`config.mk`:
```
export PLATFORM = ihp-sg13g2
export DESIGN_NAME = bcd_hms_counter_flat
export DESIGN_NICKNAME = d
export VERILOG_FILES = /design/src/rtl/bcd_hms_if.sv /design/src/rtl/bcd_hms_counter.sv /design/src/flat_wrapper.sv
export SDC_FILE = /design/constraint.sdc
export NUM_CORES = 1
export LEC_CHECK = 0
export CAP_MARGIN = 20
export CORE_MARGIN = 24
export CORE_UTILIZATION = 40
export CTS_CLUSTER_SIZE = 6
export DETAILED_ROUTE_END_ITERATION = 7
export DONT_BUFFER_PORTS = 1
export PLACE_DENSITY_LB_ADDON = 0.05
export SYNTH_ARGS = -nofsm -noshare
export SYNTH_HDL_FRONTEND = slang
export SYNTH_SLANG_ARGS = --single-unit
```
`constraint.sdc`:
```
create_clock -name clk -period 1.16 [get_ports clk]
set_input_delay 0.116 -clock clk [delete_from_list [all_inputs] [get_ports clk]]
set_output_delay 0.116 -clock clk [all_outputs]
set_load 0.005 [all_outputs]
```
`src/rtl/bcd_hms_if.sv`:
```
// bcd_hms_if: control and status bundle between the lab-clock sequencer and the hh:mm:ss counter
interface bcd_hms_if;
  logic tick;
  logic up;
  logic clr;
  logic load;
  logic [23:0] load_val;
  logic [23:0] bcd_out;
  logic tc;
  logic done;
  logic load_err;
  modport master(output tick, up, clr, load, load_val, input bcd_out, tc, done, load_err);
  modport slave(input tick, up, clr, load, load_val, output bcd_out, tc, done, load_err);
endinterface

```
`src/rtl/bcd_hms_counter.sv`:
```
// bcd_hms_counter: six-digit BCD hh:mm:ss up/down counter with preset, clear and wrap/saturate
module bcd_hms_counter #(
  parameter int HOUR_MAX = 23,
  parameter bit WRAP = 1'b1
) (
  input logic clk,
  input logic rst,
  bcd_hms_if.slave bus
);
  localparam logic [3:0] HM1 = 4'(HOUR_MAX / 10);
  localparam logic [3:0] HM0 = 4'(HOUR_MAX % 10);
  localparam logic [23:0] TOP = {HM1, HM0, 16'h5959};
  localparam logic [23:0] LIM = 24'h995959;
  logic [23:0] r_val;
  logic r_tc, r_done, r_err;
  logic [23:0] w_nxt;
  logic w_bnd, w_legal;
  always_comb begin
    logic c;
    logic [3:0] d, l;
    c = 1'b1;
    w_nxt = r_val;
    w_legal = bus.load_val[7:4] <= 4'd5 && bus.load_val[15:12] <= 4'd5 && bus.load_val[23:16] <= {HM1, HM0};
    for (int i = 0; i < 6; i++) begin
      d = r_val[4*i+:4];
      l = LIM[4*i+:4];
      w_nxt[4*i+:4] = !c ? d : bus.up ? (d == l ? 4'd0 : d + 4'd1) : (d == 4'd0 ? l : d - 4'd1);
      c = c && (bus.up ? d == l : d == 4'd0);
      w_legal = w_legal && bus.load_val[4*i+:4] <= 4'd9;
    end
    w_bnd = bus.up ? r_val == TOP : r_val == 24'd0;
  end
  always_ff @(posedge clk) begin
    if (rst) begin
      r_val <= '0;
      r_tc <= 1'b0;
      r_done <= 1'b0;
      r_err <= 1'b0;
    end else begin
      r_tc <= 1'b0;
      r_err <= 1'b0;
      if (bus.clr) begin
        r_val <= '0;
        r_done <= 1'b0;
      end else if (bus.load) begin
        if (w_legal) begin
          r_val <= bus.load_val;
          r_done <= 1'b0;
        end else r_err <= 1'b1;
      end else if (bus.tick) begin
        if (!w_bnd) begin
          r_val <= w_nxt;
          r_done <= 1'b0;
        end else if (WRAP) begin
          r_val <= bus.up ? 24'd0 : TOP;
          r_tc <= 1'b1;
        end else if (!r_done) begin
          r_tc <= 1'b1;
          r_done <= 1'b1;
        end
      end
    end
  end
  assign bus.bcd_out = r_val;
  assign bus.tc = r_tc;
  assign bus.done = r_done;
  assign bus.load_err = r_err;
endmodule

```
`src/flat_wrapper.sv`:
```
// flat-port wrapper written by rule: the top's interface ports become plain ports
module bcd_hms_counter_flat 
#(
  parameter int HOUR_MAX = 23,
  parameter bit WRAP = 1'b1
)
  (clk, rst, bus_tick, bus_up, bus_clr, bus_load, bus_load_val, bus_bcd_out, bus_tc, bus_done, bus_load_err);
  bcd_hms_if bus_i ();
  input logic clk;
  input logic rst;
  input wire logic [$bits(bus_i.tick)-1:0] bus_tick;
  input wire logic [$bits(bus_i.up)-1:0] bus_up;
  input wire logic [$bits(bus_i.clr)-1:0] bus_clr;
  input wire logic [$bits(bus_i.load)-1:0] bus_load;
  input wire logic [$bits(bus_i.load_val)-1:0] bus_load_val;
  output wire logic [$bits(bus_i.bcd_out)-1:0] bus_bcd_out;
  output wire logic [$bits(bus_i.tc)-1:0] bus_tc;
  output wire logic [$bits(bus_i.done)-1:0] bus_done;
  output wire logic [$bits(bus_i.load_err)-1:0] bus_load_err;
  assign bus_i.tick = bus_tick;
  assign bus_i.up = bus_up;
  assign bus_i.clr = bus_clr;
  assign bus_i.load = bus_load;
  assign bus_i.load_val = bus_load_val;
  assign bus_bcd_out = bus_i.bcd_out;
  assign bus_tc = bus_i.tc;
  assign bus_done = bus_i.done;
  assign bus_load_err = bus_i.load_err;
  bcd_hms_counter #(.HOUR_MAX(HOUR_MAX), .WRAP(WRAP)) u_core (.clk(clk), .rst(rst), .bus(bus_i));
endmodule
```
Word level (Yosys, flattened, before mapping) --
Index checks and enable logic that the tools add are counted.
Word-level totals: flip-flop bits (word level) 27, input port bits 30, output and inout bits 27, word-level logic and storage cells 116
Cells by class: add/subtract/negate cells 12, magnitude comparators 9, equality and inequality tests 9, mux-type cells 40, bitwise gates (word level) 2, reduce and logical (&&, ||, !) cells 35
Operators by type and width (count):
- 2-to-1 mux 24 bit | 4
- 2-to-1 mux 4 bit | 23
- adder 4 x 1 -> 4 bit, second input constant | 6
- equality test 24 x 22 -> 1 bit, second input constant | 1
- less-or-equal comparator 4 bit, second input constant | 6
- logical NOT 24 bit | 1
- logical NOT 4 bit | 6
- subtractor 4 x 1 -> 4 bit, second input constant | 6
- 2-to-1 mux 22 bit | 1
- AND reduction 3 bit | 6
- equality test 4 bit, second input constant | 4
- nonzero test 3 bit | 5
- logical AND 1 bit | 12
- 2-to-1 mux 1 bit | 12
- equality test 4 x 3 -> 1 bit, second input constant | 2
- less-or-equal comparator 4 x 3 -> 1 bit, second input constant | 2
- less-or-equal comparator 8 x 6 -> 1 bit, second input constant | 1
- OR reduction 4 bit | 1
- OR reduction 3 bit | 1
- inequality test 2 x 1 -> 1 bit, second input constant | 1
- inequality test 2 bit, second input constant | 1
- inverter 1 bit | 2
- AND reduction 2 bit | 1
- nonzero test 2 bit | 1
- OR reduction 2 bit | 1

Longest topological paths before layout --
Gate-level depths: netlist (run 1).
word-level depth 11, mapped depth 10, mapped depth without buffers 6

Worst setup path after synthesis (run 1) --
No wires, ideal clock.
path kind register to register, start reg u_core.r_val[0], in the netlist u_core.bus.bcd_out[0], end reg u_core.r_val[16], in the netlist u_core.bus.bcd_out[16], setup time 138 ps, arrival time 1118 ps, required time 1022 ps, setup slack -97 ps, cell stages (with the launch flop) 8, path buffers 1, period minus slack after synthesis 1257 ps, cell sequence dfrbpq_1 > buf_2 > nor3_1 > o21ai_1 > nor4_2 > a21o_1 > o21ai_1 > a221oi_1
Between the ends: word-level cells in the longest chain between the ends 7
Ends and longest elaborated chain:
- start: declaration | line bcd_hms_counter.sv:14 | logic [23:0] r_val;
- start signal: assignment | line bcd_hms_counter.sv:47 | r_val <= bus.load_val;
- start signal: assignment | line bcd_hms_counter.sv:52 | r_val <= w_nxt;
- start signal: assignment | line bcd_hms_counter.sv:55 | r_val <= bus.up ? 24'd0 : TOP;
- equality test 4 bit or logical NOT 4 bit (tied branches) | line bcd_hms_counter.sv:28 | c = c && (bus.up ? d == l : d == 4'd0);
- 2-to-1 mux 1 bit | line bcd_hms_counter.sv:28
- logical AND 1 bit (3 in a row) | line bcd_hms_counter.sv:28
- nonzero test 3 bit (no line)
- AND reduction 3 bit (no line)
Several ways; a longest one is shown, not always the timed one. The select of a mux whose other input is x is not followed. A chain may end at the register's enable or synchronous reset.

Worst setup path after layout (run 1) --
start reg u_core.r_val[0], in the netlist u_core.bus.bcd_out[0], end reg u_core.r_val[23], in the netlist u_core.bus.bcd_out[23]
Between the ends: word-level cells in the longest chain between the ends 8
Ends and longest elaborated chain (line):
- equality test 4 bit or logical NOT 4 bit (tied branches) | bcd_hms_counter.sv:28
- 2-to-1 mux 1 bit | bcd_hms_counter.sv:28
- logical AND 1 bit (4 in a row) | bcd_hms_counter.sv:28
- nonzero test 3 bit (no line)
- AND reduction 3 bit (no line)
Several ways; a longest one is shown, not always the timed one. The select of a mux whose other input is x is not followed.

==> results of run 1 <==
cells by family after synthesis:
| family | after synthesis | share of synthesized area [%] |
|---|---|---|
| flops | 26 | 27.6 |
| mux | 12 | 4.71 |
| other cells | 2 | 0.314 |
| compound gates | 95 | 21.4 |
| buf+inv | 44 | 7.42 |
| xor+xnor | 7 | 2.20 |
| simple gates | 178 | 36.4 |
power by group through the flow:
stage	clock network, W	logic [W]	registers (W)
after global placement	0	0.000248	0.00125
after CTS	0.000403	0.000256	0.00123
after floorplan	0	0.000206	0.00125
after detailed placement	0	0.000249	0.00125
final	0.000388	0.000274	0.00123
after global routing	0.000440	0.000303	0.00123
sequential cells by signal, indices dropped and copies added, names as in the netlist:
register             cells
u_core.bus.load_err      1
u_core.bus.tc            1
u_core.bus.bcd_out      24
cells in the mapped netlist (5+ instances only):
master / n / share of area (%)
a21oi_1: 33 / 6.5
a221oi_1: 17 / 5.3
and2_1: 20 / 3.9
and3_1: 5 / 1.4
buf_1: 18 / 2.8
buf_2: 12 / 2.4
dfrbpq_1: 26 / 28
inv_1: 12 / 1.4
mux2_1: 12 / 4.7
nand2_1: 23 / 3.6
nand2b_1: 24 / 4.7
nand3_1: 6 / 1.2
nor2_1: 26 / 4.1
nor2b_1: 10 / 2.0
nor3_1: 19 / 3.7
nor4_1: 11 / 2.6
o21ai_1: 35 / 6.9
or2_1: 10 / 2.0
or3_1: 6 / 1.6
xnor2_1: 5 / 1.6
timing repair:
| action | CTS | global route |
|---|---|---|
| hold buffers | 0 | 0 |
| setup endpoints to repair | 18 | 25 |
| pin swaps | 10 | 27 |
| setup buffers | 10 | 10 |
| resized for setup | 12 | 42 |
routing by layer:
| metal | up-vias | global-route usage (%) | routed length [um] |
|---|---|---|---|
| Metal5 | - | 0 | 0 |
| Metal4 | 0 | 0.152 | 383 |
| Metal3 | 60 | 11.7 | 5720 |
| Metal2 | 1289 | 16.1 | 6180 |
| Metal1 | 1505 | - | - |
cell type report:
type / count / area [um^2] / area share (%)
clock buffers: 6 / 79.8 / 1.39
clock inverters: 2 / 10.9 / 0.189
inverters: 12 / 67.1 / 1.17
multi-input cells: 292 / 3140 / 54.6
flip-flops and latches: 26 / 1290 / 22.5
tie cells: 27 / 196 / 3.41
repair buffers: 111 / 962 / 16.7
stage by stage:
| step | TNS, ns | setup slack (ns) | total power (W) | area [um^2] | hold slack, ns |
|---|---|---|---|---|---|
| global placement | -3.11 | -0.169 | 0.00150 | 5320 | 0.277 |
| global route | -2.39 | -0.181 | 0.00198 | 5750 | 0.0567 |
| detailed placement | -2.98 | -0.172 | 0.00150 | 5320 | 0.280 |
| floorplan | -0.345 | -0.0734 | 0.00146 | 4950 | 0.271 |
| finish | -0.939 | -0.122 | 0.00190 | 5750 | 0.0647 |
| CTS | -0.685 | -0.0897 | 0.00189 | 5500 | 0.0583 |
worst max-delay path, stage by stage, from the launching register on:
cell and delay, ns:
dfrbpq_2 0.22, and3_1 0.13, o21ai_1 0.10, buf_2 0.11, nor3_1 0.16, nand3_1 0.11
a21o_2 0.20, mux2_1 0.14
path summary, 6_finish.rpt:
check	endpoint	slack [ns]	cells after the start
setup / recovery	u_core.bus.bcd_out[23]	-0.12	7
hold / removal	u_core.bus.bcd_out[16]	0.06	2
setup reg to reg	u_core.bus.bcd_out[23]	-0.12	7
hold reg to reg	u_core.bus.bcd_out[14]	0.33	2
==> results_dict.tcl, run 1 <==
set metrics [dict create \
    status "complete, but fails checks" \
    violations "setup timing" \
    die_w_um 155 \
    viasPerCell 6.00 \
    cp.required_ns 1.24 \
    power.share.switching_pct 19.5 \
    power_frac_seq_pct 65.1 \
    report.final.slew_viol_count 0 \
    io_buffers 0 \
    routed_wirelength_um 12300 \
    fin_ws_ns -0.122 \
    min_period_ns 1.28 \
    grt.total_usage_pct 6.88 \
    clock_latency_ns 0.20 \
    hpwl_um 9700 \
    ant_nets 0 \
    area_growth_pct 24.4 \
    crit_type "flop to flop" \
    grt_pass1_vias 2880 \
    min_from "bus_load" \
    floorplan.initialDensity_pct 42.3 \
    vias 2854 \
    startpoint "u_core.bus.bcd_out[0]" \
    crit_fanout 5 \
    synth-seq-area-share_pct 27.6 \
    layout_commonest_cell "buf_1" \
    drv_fanout 0 \
    drv_cap 0 \
    gp_congestion 0.526 \
    fill_cells 662 \
    setup_violations 17 \
    clock_skew_ns 0.00878 \
    p_clk_share_pct 20.5 \
    p_int_w 0.00153 \
    crit_path_start_kind "flop" \
    drt-pass1-iter-count 4 \
    p_comb_share_pct 14.4 \
    synth_seq_cells 26 \
    grt_overflow 0 \
    grt_pass1_wl_um 18700 \
    synth-main-ff-cell "dfrbpq_1" \
    final_util_pct 52.6 \
    slew-limit-headroom_pct 86.8 \
    critPathArrivalTime_ns 1.36 \
    drt-wirelength-per-cell_um 25.8 \
    pin_count 57 \
    p_switching_w 0.000370 \
    htreeDepth 2 \
    fmax_mhz 780 \
    dieHeight_um 155 \
    regToRegStartpoint "u_core.bus.bcd_out[0]" \
    cts.sinks 26 \
    yosysWarnings 1 \
    avgSynthCellArea_um2 12.7 \
    drive_above_1_share_pct 17.4 \
    cts.path.max_buffers 2 \
    ir_worst_vdd_mv 6.76 \
    cts_tree "done" \
    fin_crit_sh_pct 110 \
    grt_max_degree 54 \
    nWellTaps 0 \
    syn_inst 364 \
    rows 27 \
    power.density_nw_per_um2 330 \
    synth_area_um2 4620 \
    cts_inserted_buffers 5 \
    n_antenna_cell 0 \
    rsz0062_at_grt "yes" \
    instances_no_fill 476 \
    critPathCaptureType "flop" \
    clkSlewWorstSetupHoldPaths_ns 0.06 \
    dieArea_um2 24200 \
    p_leak_nw 346 \
    final_cell_mix "buf_1, o21ai_1, a21oi_1" \
    synth_cell_types 36 \
    final-hold-violation-count 0 \
    post-route-drc-count 0 \
    drt_first_iter_violations 116 \
    hp-class "input port to flop" \
    grt_antenna_before_repair 0 \
    dp_cells 454 \
    worst_pin_slew_ns 0.331 \
    layout.nets 505 \
    coreArea_um2 10900 \
    root_buffer "buf_4" \
]
(Power assumes the default switching activity.)
==> run 2, diff against run 1 <==
--- a/config.mk
+++ b/config.mk
@@ -6,6 +6,8 @@
 export NUM_CORES = 1
 export LEC_CHECK = 0
 export CAP_MARGIN = 20
+export CELL_PAD_IN_SITES_DETAIL_PLACEMENT = 1
+export CELL_PAD_IN_SITES_GLOBAL_PLACEMENT = 1
 export CORE_MARGIN = 24
 export CORE_UTILIZATION = 40
 export CTS_CLUSTER_SIZE = 6
==> run 2 against run 1 <==
  * Sequential cell count unchanged
  * The run still ends with setup timing unresolved
  * Worst setup slack lost 0.028 ns
  * Worst hold slack better by 0.0046 ns
==> results_dict.tcl, run 2 (synthesis gave the netlist of run 1 again) <==
set metrics [dict create \
    drv_cap 0 \
    wl_metal3_um 6120 \
    crit_path_top_delay_cell "nor4_2" \
    drt-pass1-iter-count 4 \
    clock_skew_ns 0.00766 \
    largest_reg_flops 24 \
    drt_first_iter_violations 170 \
    rsz0062_at_grt "yes" \
    drt-wirelength-per-cell_um 28.2 \
    slew-limit-headroom_pct 85.0 \
    fin_crit_sh_pct 113 \
    floorplan.initialDensity_pct 42.3 \
    cts-hold-fix-buffers 0 \
    clkSlewWorstSetupHoldPaths_ns 0.06 \
    dieArea_um2 24200 \
    fmax_mhz 764 \
    cts_inserted_buffers 5 \
    grt_pass1_wl_um 20700 \
    ant_nets 0 \
    totalNegativeSetupSlack_ns -1.13 \
    setup_violations 16 \
    drv_fanout 0 \
    cts_tree "done" \
    pin_count 57 \
    min_period_ns 1.31 \
    io_buffers 0 \
    critPathArrivalTime_ns 1.40 \
    final_util_pct 53.3 \
    critPathCaptureType "flop" \
    viasPerCell 6.10 \
    cpMostUsedCell "nor4_2" \
    cts.sinks 26 \
    ir_worst_vdd_mv 6.88 \
    dieHeight_um 155 \
    die_w_um 155 \
    crit_fanout 4 \
    wl_metal2_um 7020 \
    power.density_nw_per_um2 331 \
    clock_latency_ns 0.20 \
    grt_antenna_before_repair 0 \
    place_ws_ns -0.309 \
    hpwl_um 10600 \
    critPathMaxStageDelay_ns 0.23 \
    seq_area_um2 1300 \
    p_leak_nw 291 \
    final-hold-violation-count 0 \
    crit_chain "nor4_2 -> nand4_1 -> nor4_2 -> nor3_2 -> a21o_2 -> mux2_1" \
    multi_input_area_um2 3160 \
    fin_ws_ns -0.150 \
    area_growth_pct 26.1 \
    crit_type "flop to flop" \
    n_antenna_cell 0 \
    grt_pass1_vias 3092 \
    htreeDepth 2 \
    worst_pin_slew_ns 0.376 \
    report.final.slew_viol_count 0 \
    drive_above_1_share_pct 19.1 \
    grt_max_degree 54 \
    route.metal4.wl_um 437 \
    coreArea_um2 10900 \
    nWellTaps 0 \
    hp-class "input port to flop" \
    vias 2938 \
    gp_congestion 0.541 \
    crit_path_start_kind "flop" \
    final_cell_mix "buf_1, o21ai_1, a21oi_1" \
    status "complete, but fails checks" \
    cp.required_ns 1.25 \
    grt_overflow 0 \
    routed_wirelength_um 13600 \
    root_buffer "buf_4" \
    cts.path.max_buffers 2 \
    rows 27 \
    hold_slack_ns 0.0693 \
    post-route-drc-count 0 \
    layout_commonest_cell "buf_1" \
    fill_cells 837 \
    layout.nets 511 \
    grt.total_usage_pct 7.54 \
    violations "setup timing" \
]
==> run 2: routing by layer <==
layer   share of wire [%]  vias up  track usage, %
Metal1                  -     1518               -
Metal2                 52     1371            18.4
Metal3                 45       49            12.2
Metal4                3.2        0           0.246
Metal5                  0        -               0
==> run 2: metrics by stage <==
step | instances | total power (W) | cell area (um^2)
floorplan | 389 | 0.00146 | 4950
global placement | 465 | 0.00151 | 5430
detailed placement | 465 | 0.00151 | 5430
CTS | 478 | 0.00191 | 5640
global route | 482 | 0.00201 | 5820
finish | 482 | 0.00193 | 5820
==> run 2: repair_timing <==
action | in CTS | in global routing
setup buffers | 9 | 8
resized for setup | 17 | 37
pin swaps | 24 | 19
hold endpoints to repair | 0 | 0
endpoints found under the setup margin | 23 | 25
==> run 2: area by class of cell <==
type	instances	share of cell area [%]
Sequential cell	26	22.3
Multi-Input combinational cell	292	54.2
Timing Repair Buffer	117	17.4
Clock buffer	6	1.37
Inverter	12	1.15
Tie cell	27	3.36
Clock inverter	2	0.187
==> run 2: where the power goes <==
group | internal (W) | total (W) | switching (W)
Sequential | 0.00123 | 0.00123 | 0.00000768
Combinational | 0.000137 | 0.000298 | 0.000160
Clock | 0.000175 | 0.000394 | 0.000219
Total | 0.00154 | 0.00193 | 0.000387
==> run 2: final timing paths <==
path,startpoint,to,slack [ns],cells after the start
setup reg to reg,u_core.bus.bcd_out[22],u_core.bus.bcd_out[22],-0.15,6
hold reg to reg,u_core.bus.bcd_out[14],u_core.bus.bcd_out[14],0.42,3
hold / removal,bus_load,u_core.bus.bcd_out[19],0.07,2
setup / recovery,u_core.bus.bcd_out[22],u_core.bus.bcd_out[22],-0.15,6
==> run 2: critical path: cells and delay by family (launching register included) <==
kind / cells / cell delay [ns]
AOI/OAI and AO/OA: 1 / 0.17
DFF: 1 / 0.20
muxes: 1 / 0.14
and+or+nand+nor: 4 / 0.69
==> run 3, diff against run 2 <==
--- a/config.mk
+++ b/config.mk
@@ -10,6 +10,7 @@
 export CELL_PAD_IN_SITES_GLOBAL_PLACEMENT = 1
 export CORE_MARGIN = 24
 export CORE_UTILIZATION = 40
+export CTS_BUF_LIST = sg13g2_buf_2
 export CTS_CLUSTER_SIZE = 6
 export DETAILED_ROUTE_END_ITERATION = 7
 export DONT_BUFFER_PORTS = 1
==> run 3 against run 2 <==
  * The run still ends with setup timing unresolved
  * Worst setup slack got worse by 0.012 ns
  * Sequential power about the same
  * Clock power down 19%
  * Clock skew is 0.0051 ns higher
  * Critical path type unchanged
  * Largest cell class unchanged
==> results_dict.tcl, run 3 (synthesis gave the netlist of run 1 again) <==
set metrics [dict create \
    status "complete, but fails checks" \
    violations "setup timing" \
    grt_antenna_before_repair 0 \
    drt-wirelength-per-cell_um 27.8 \
    fin_ws_ns -0.162 \
    die_w_um 155 \
    coreArea_um2 10900 \
    grt_util_metal3_pct 12.3 \
    drive_above_1_share_pct 19.9 \
    post-route-drc-count 0 \
    nWellTaps 0 \
    hp-class "input port to flop" \
    floorplan.initialDensity_pct 42.3 \
    viasPerCell 6.07 \
    setup_violations 19 \
    grt.total_usage_pct 7.55 \
    cts.sinks 26 \
    dieHeight_um 155 \
    drt-pass1-iter-count 4 \
    clkSlewWorstSetupHoldPaths_ns 0.09 \
    ant_nets 0 \
    fmax_mhz 757 \
    grt_overflow 0 \
    pin_count 57 \
    critPathCaptureType "flop" \
    top_usage_layer "Metal2" \
    dieArea_um2 24200 \
    min_period_ns 1.32 \
    fin_crit_sh_pct 114 \
    slew-limit-headroom_pct 85.3 \
    hpwl_um 10600 \
    totalNegativeSetupSlack_ns -1.18 \
    layout.nets 517 \
    gp_congestion 0.541 \
    min_to "u_core.bus.bcd_out[19]" \
    clock_latency_ns 0.22 \
    htreeDepth 2 \
    final_cell_mix "buf_1, o21ai_1, buf_2" \
    crit_fanout 3 \
    n_antenna_cell 0 \
    power_w 0.00183 \
    placed_area_um2 5430 \
    critPathArrivalTime_ns 1.44 \
    grt_pass1_wl_um 20800 \
    reg2reg_to "u_core.bus.bcd_out[23]" \
    io_buffers 0 \
    drt_first_iter_violations 156 \
    grt_use_metal4_pct 0.171 \
    vias 2962 \
    root_buffer "buf_2" \
    final-hold-violation-count 0 \
    grt_use_metal2_pct 18.4 \
    p_leak_nw 289 \
    largest_reg_flops 24 \
    area_growth_pct 26.6 \
    drv_cap 0 \
    cts-hold-fix-buffers 0 \
    rsz0062_at_grt "yes" \
    grt_pass1_vias 3141 \
    clock_skew_ns 0.0128 \
    cts_tree "done" \
    fill_cells 838 \
    routed_wirelength_um 13600 \
    cp.required_ns 1.28 \
    r2r_slack_ns -0.16 \
    drv_fanout 0 \
    regToRegStartpoint "u_core.bus.bcd_out[22]" \
    stdcell_area_um2 5850 \
    worst_pin_slew_ns 0.370 \
    reg2regPathDepth 7 \
    grt_max_degree 54 \
    report.final.slew_viol_count 0 \
    final_util_pct 53.5 \
    hold_depth 2 \
    min_from "bus_load" \
    cts.path.max_buffers 2 \
    crit_type "flop to flop" \
    ir_worst_vdd_mv 8.25 \
    place_ws_ns -0.309 \
    crit_path_start_kind "flop" \
    rows 27 \
    cts_inserted_buffers 5 \
    power.density_nw_per_um2 313 \
    layout_commonest_cell "buf_1" \
]
==> run 3: changes by cell type in the layout (fill, tap and decap cells not counted), sizes merged <==
cell and change:
buf +6
==> run 3: what timing repair did <==
item	4_1_cts	5_1_grt
resized for setup	25	33
pin swaps	27	21
setup endpoints to repair	22	25
setup buffers	15	7
==> run 3: layout make-up <==
class / instances / area [um^2] / share of cell area [%]
Sequential cell: 26 / 1300 / 22.2
Clock inverter: 2 / 10.9 / 0.186
Multi-Input combinational cell: 292 / 3190 / 54.5
Timing Repair Buffer: 123 / 1030 / 17.6
Inverter: 12 / 67.1 / 1.15
Clock buffer: 6 / 54.4 / 0.931
Tie cell: 27 / 196 / 3.35
==> run 3: metal layers <==
| metal | vias to the layer above | routed length (um) |
|---|---|---|
| Metal3 | 84 | 6180 |
| Metal5 | - | 0 |
| Metal4 | 0 | 706 |
| Metal1 | 1525 | - |
| Metal2 | 1353 | 6700 |
==> run 3: power by group <==
group          switching (W)  internal, W  total [W]
registers         0.00000794      0.00122    0.00122
logic               0.000159     0.000132   0.000292
clock network       0.000209     0.000109   0.000318
==> run 3: metrics by stage <==
| step | hold slack, ns | instances |
|---|---|---|
| floorplan | 0.271 | 389 |
| global placement | 0.276 | 465 |
| detailed placement | 0.282 | 465 |
| CTS | 0.0294 | 485 |
| global route | 0.00799 | 488 |
| finish | 0.0465 | 488 |
==> run 3: worst max-delay path, stage by stage, from the launching register on <==
cell	delay (ns)
dfrbpq_2	0.21
nor4_2	0.17
nand4_1	0.20
nor4_2	0.20
buf_2	0.15
or3_1	0.10
a21oi_2	0.07
mux2_1	0.11
==> run 3: worst max-delay path by stage <==
stage                           start                     end
2_1_floorplan        bus_load_val[22]   u_core.bus.bcd_out[5]
3_3_place_gp         bus_load_val[22]   u_core.bus.bcd_out[0]
3_5_place_dp         bus_load_val[22]   u_core.bus.bcd_out[3]
4_1_cts        u_core.bus.bcd_out[22]  u_core.bus.bcd_out[23]
5_1_grt        u_core.bus.bcd_out[22]  u_core.bus.bcd_out[23]
6_report       u_core.bus.bcd_out[22]  u_core.bus.bcd_out[23]
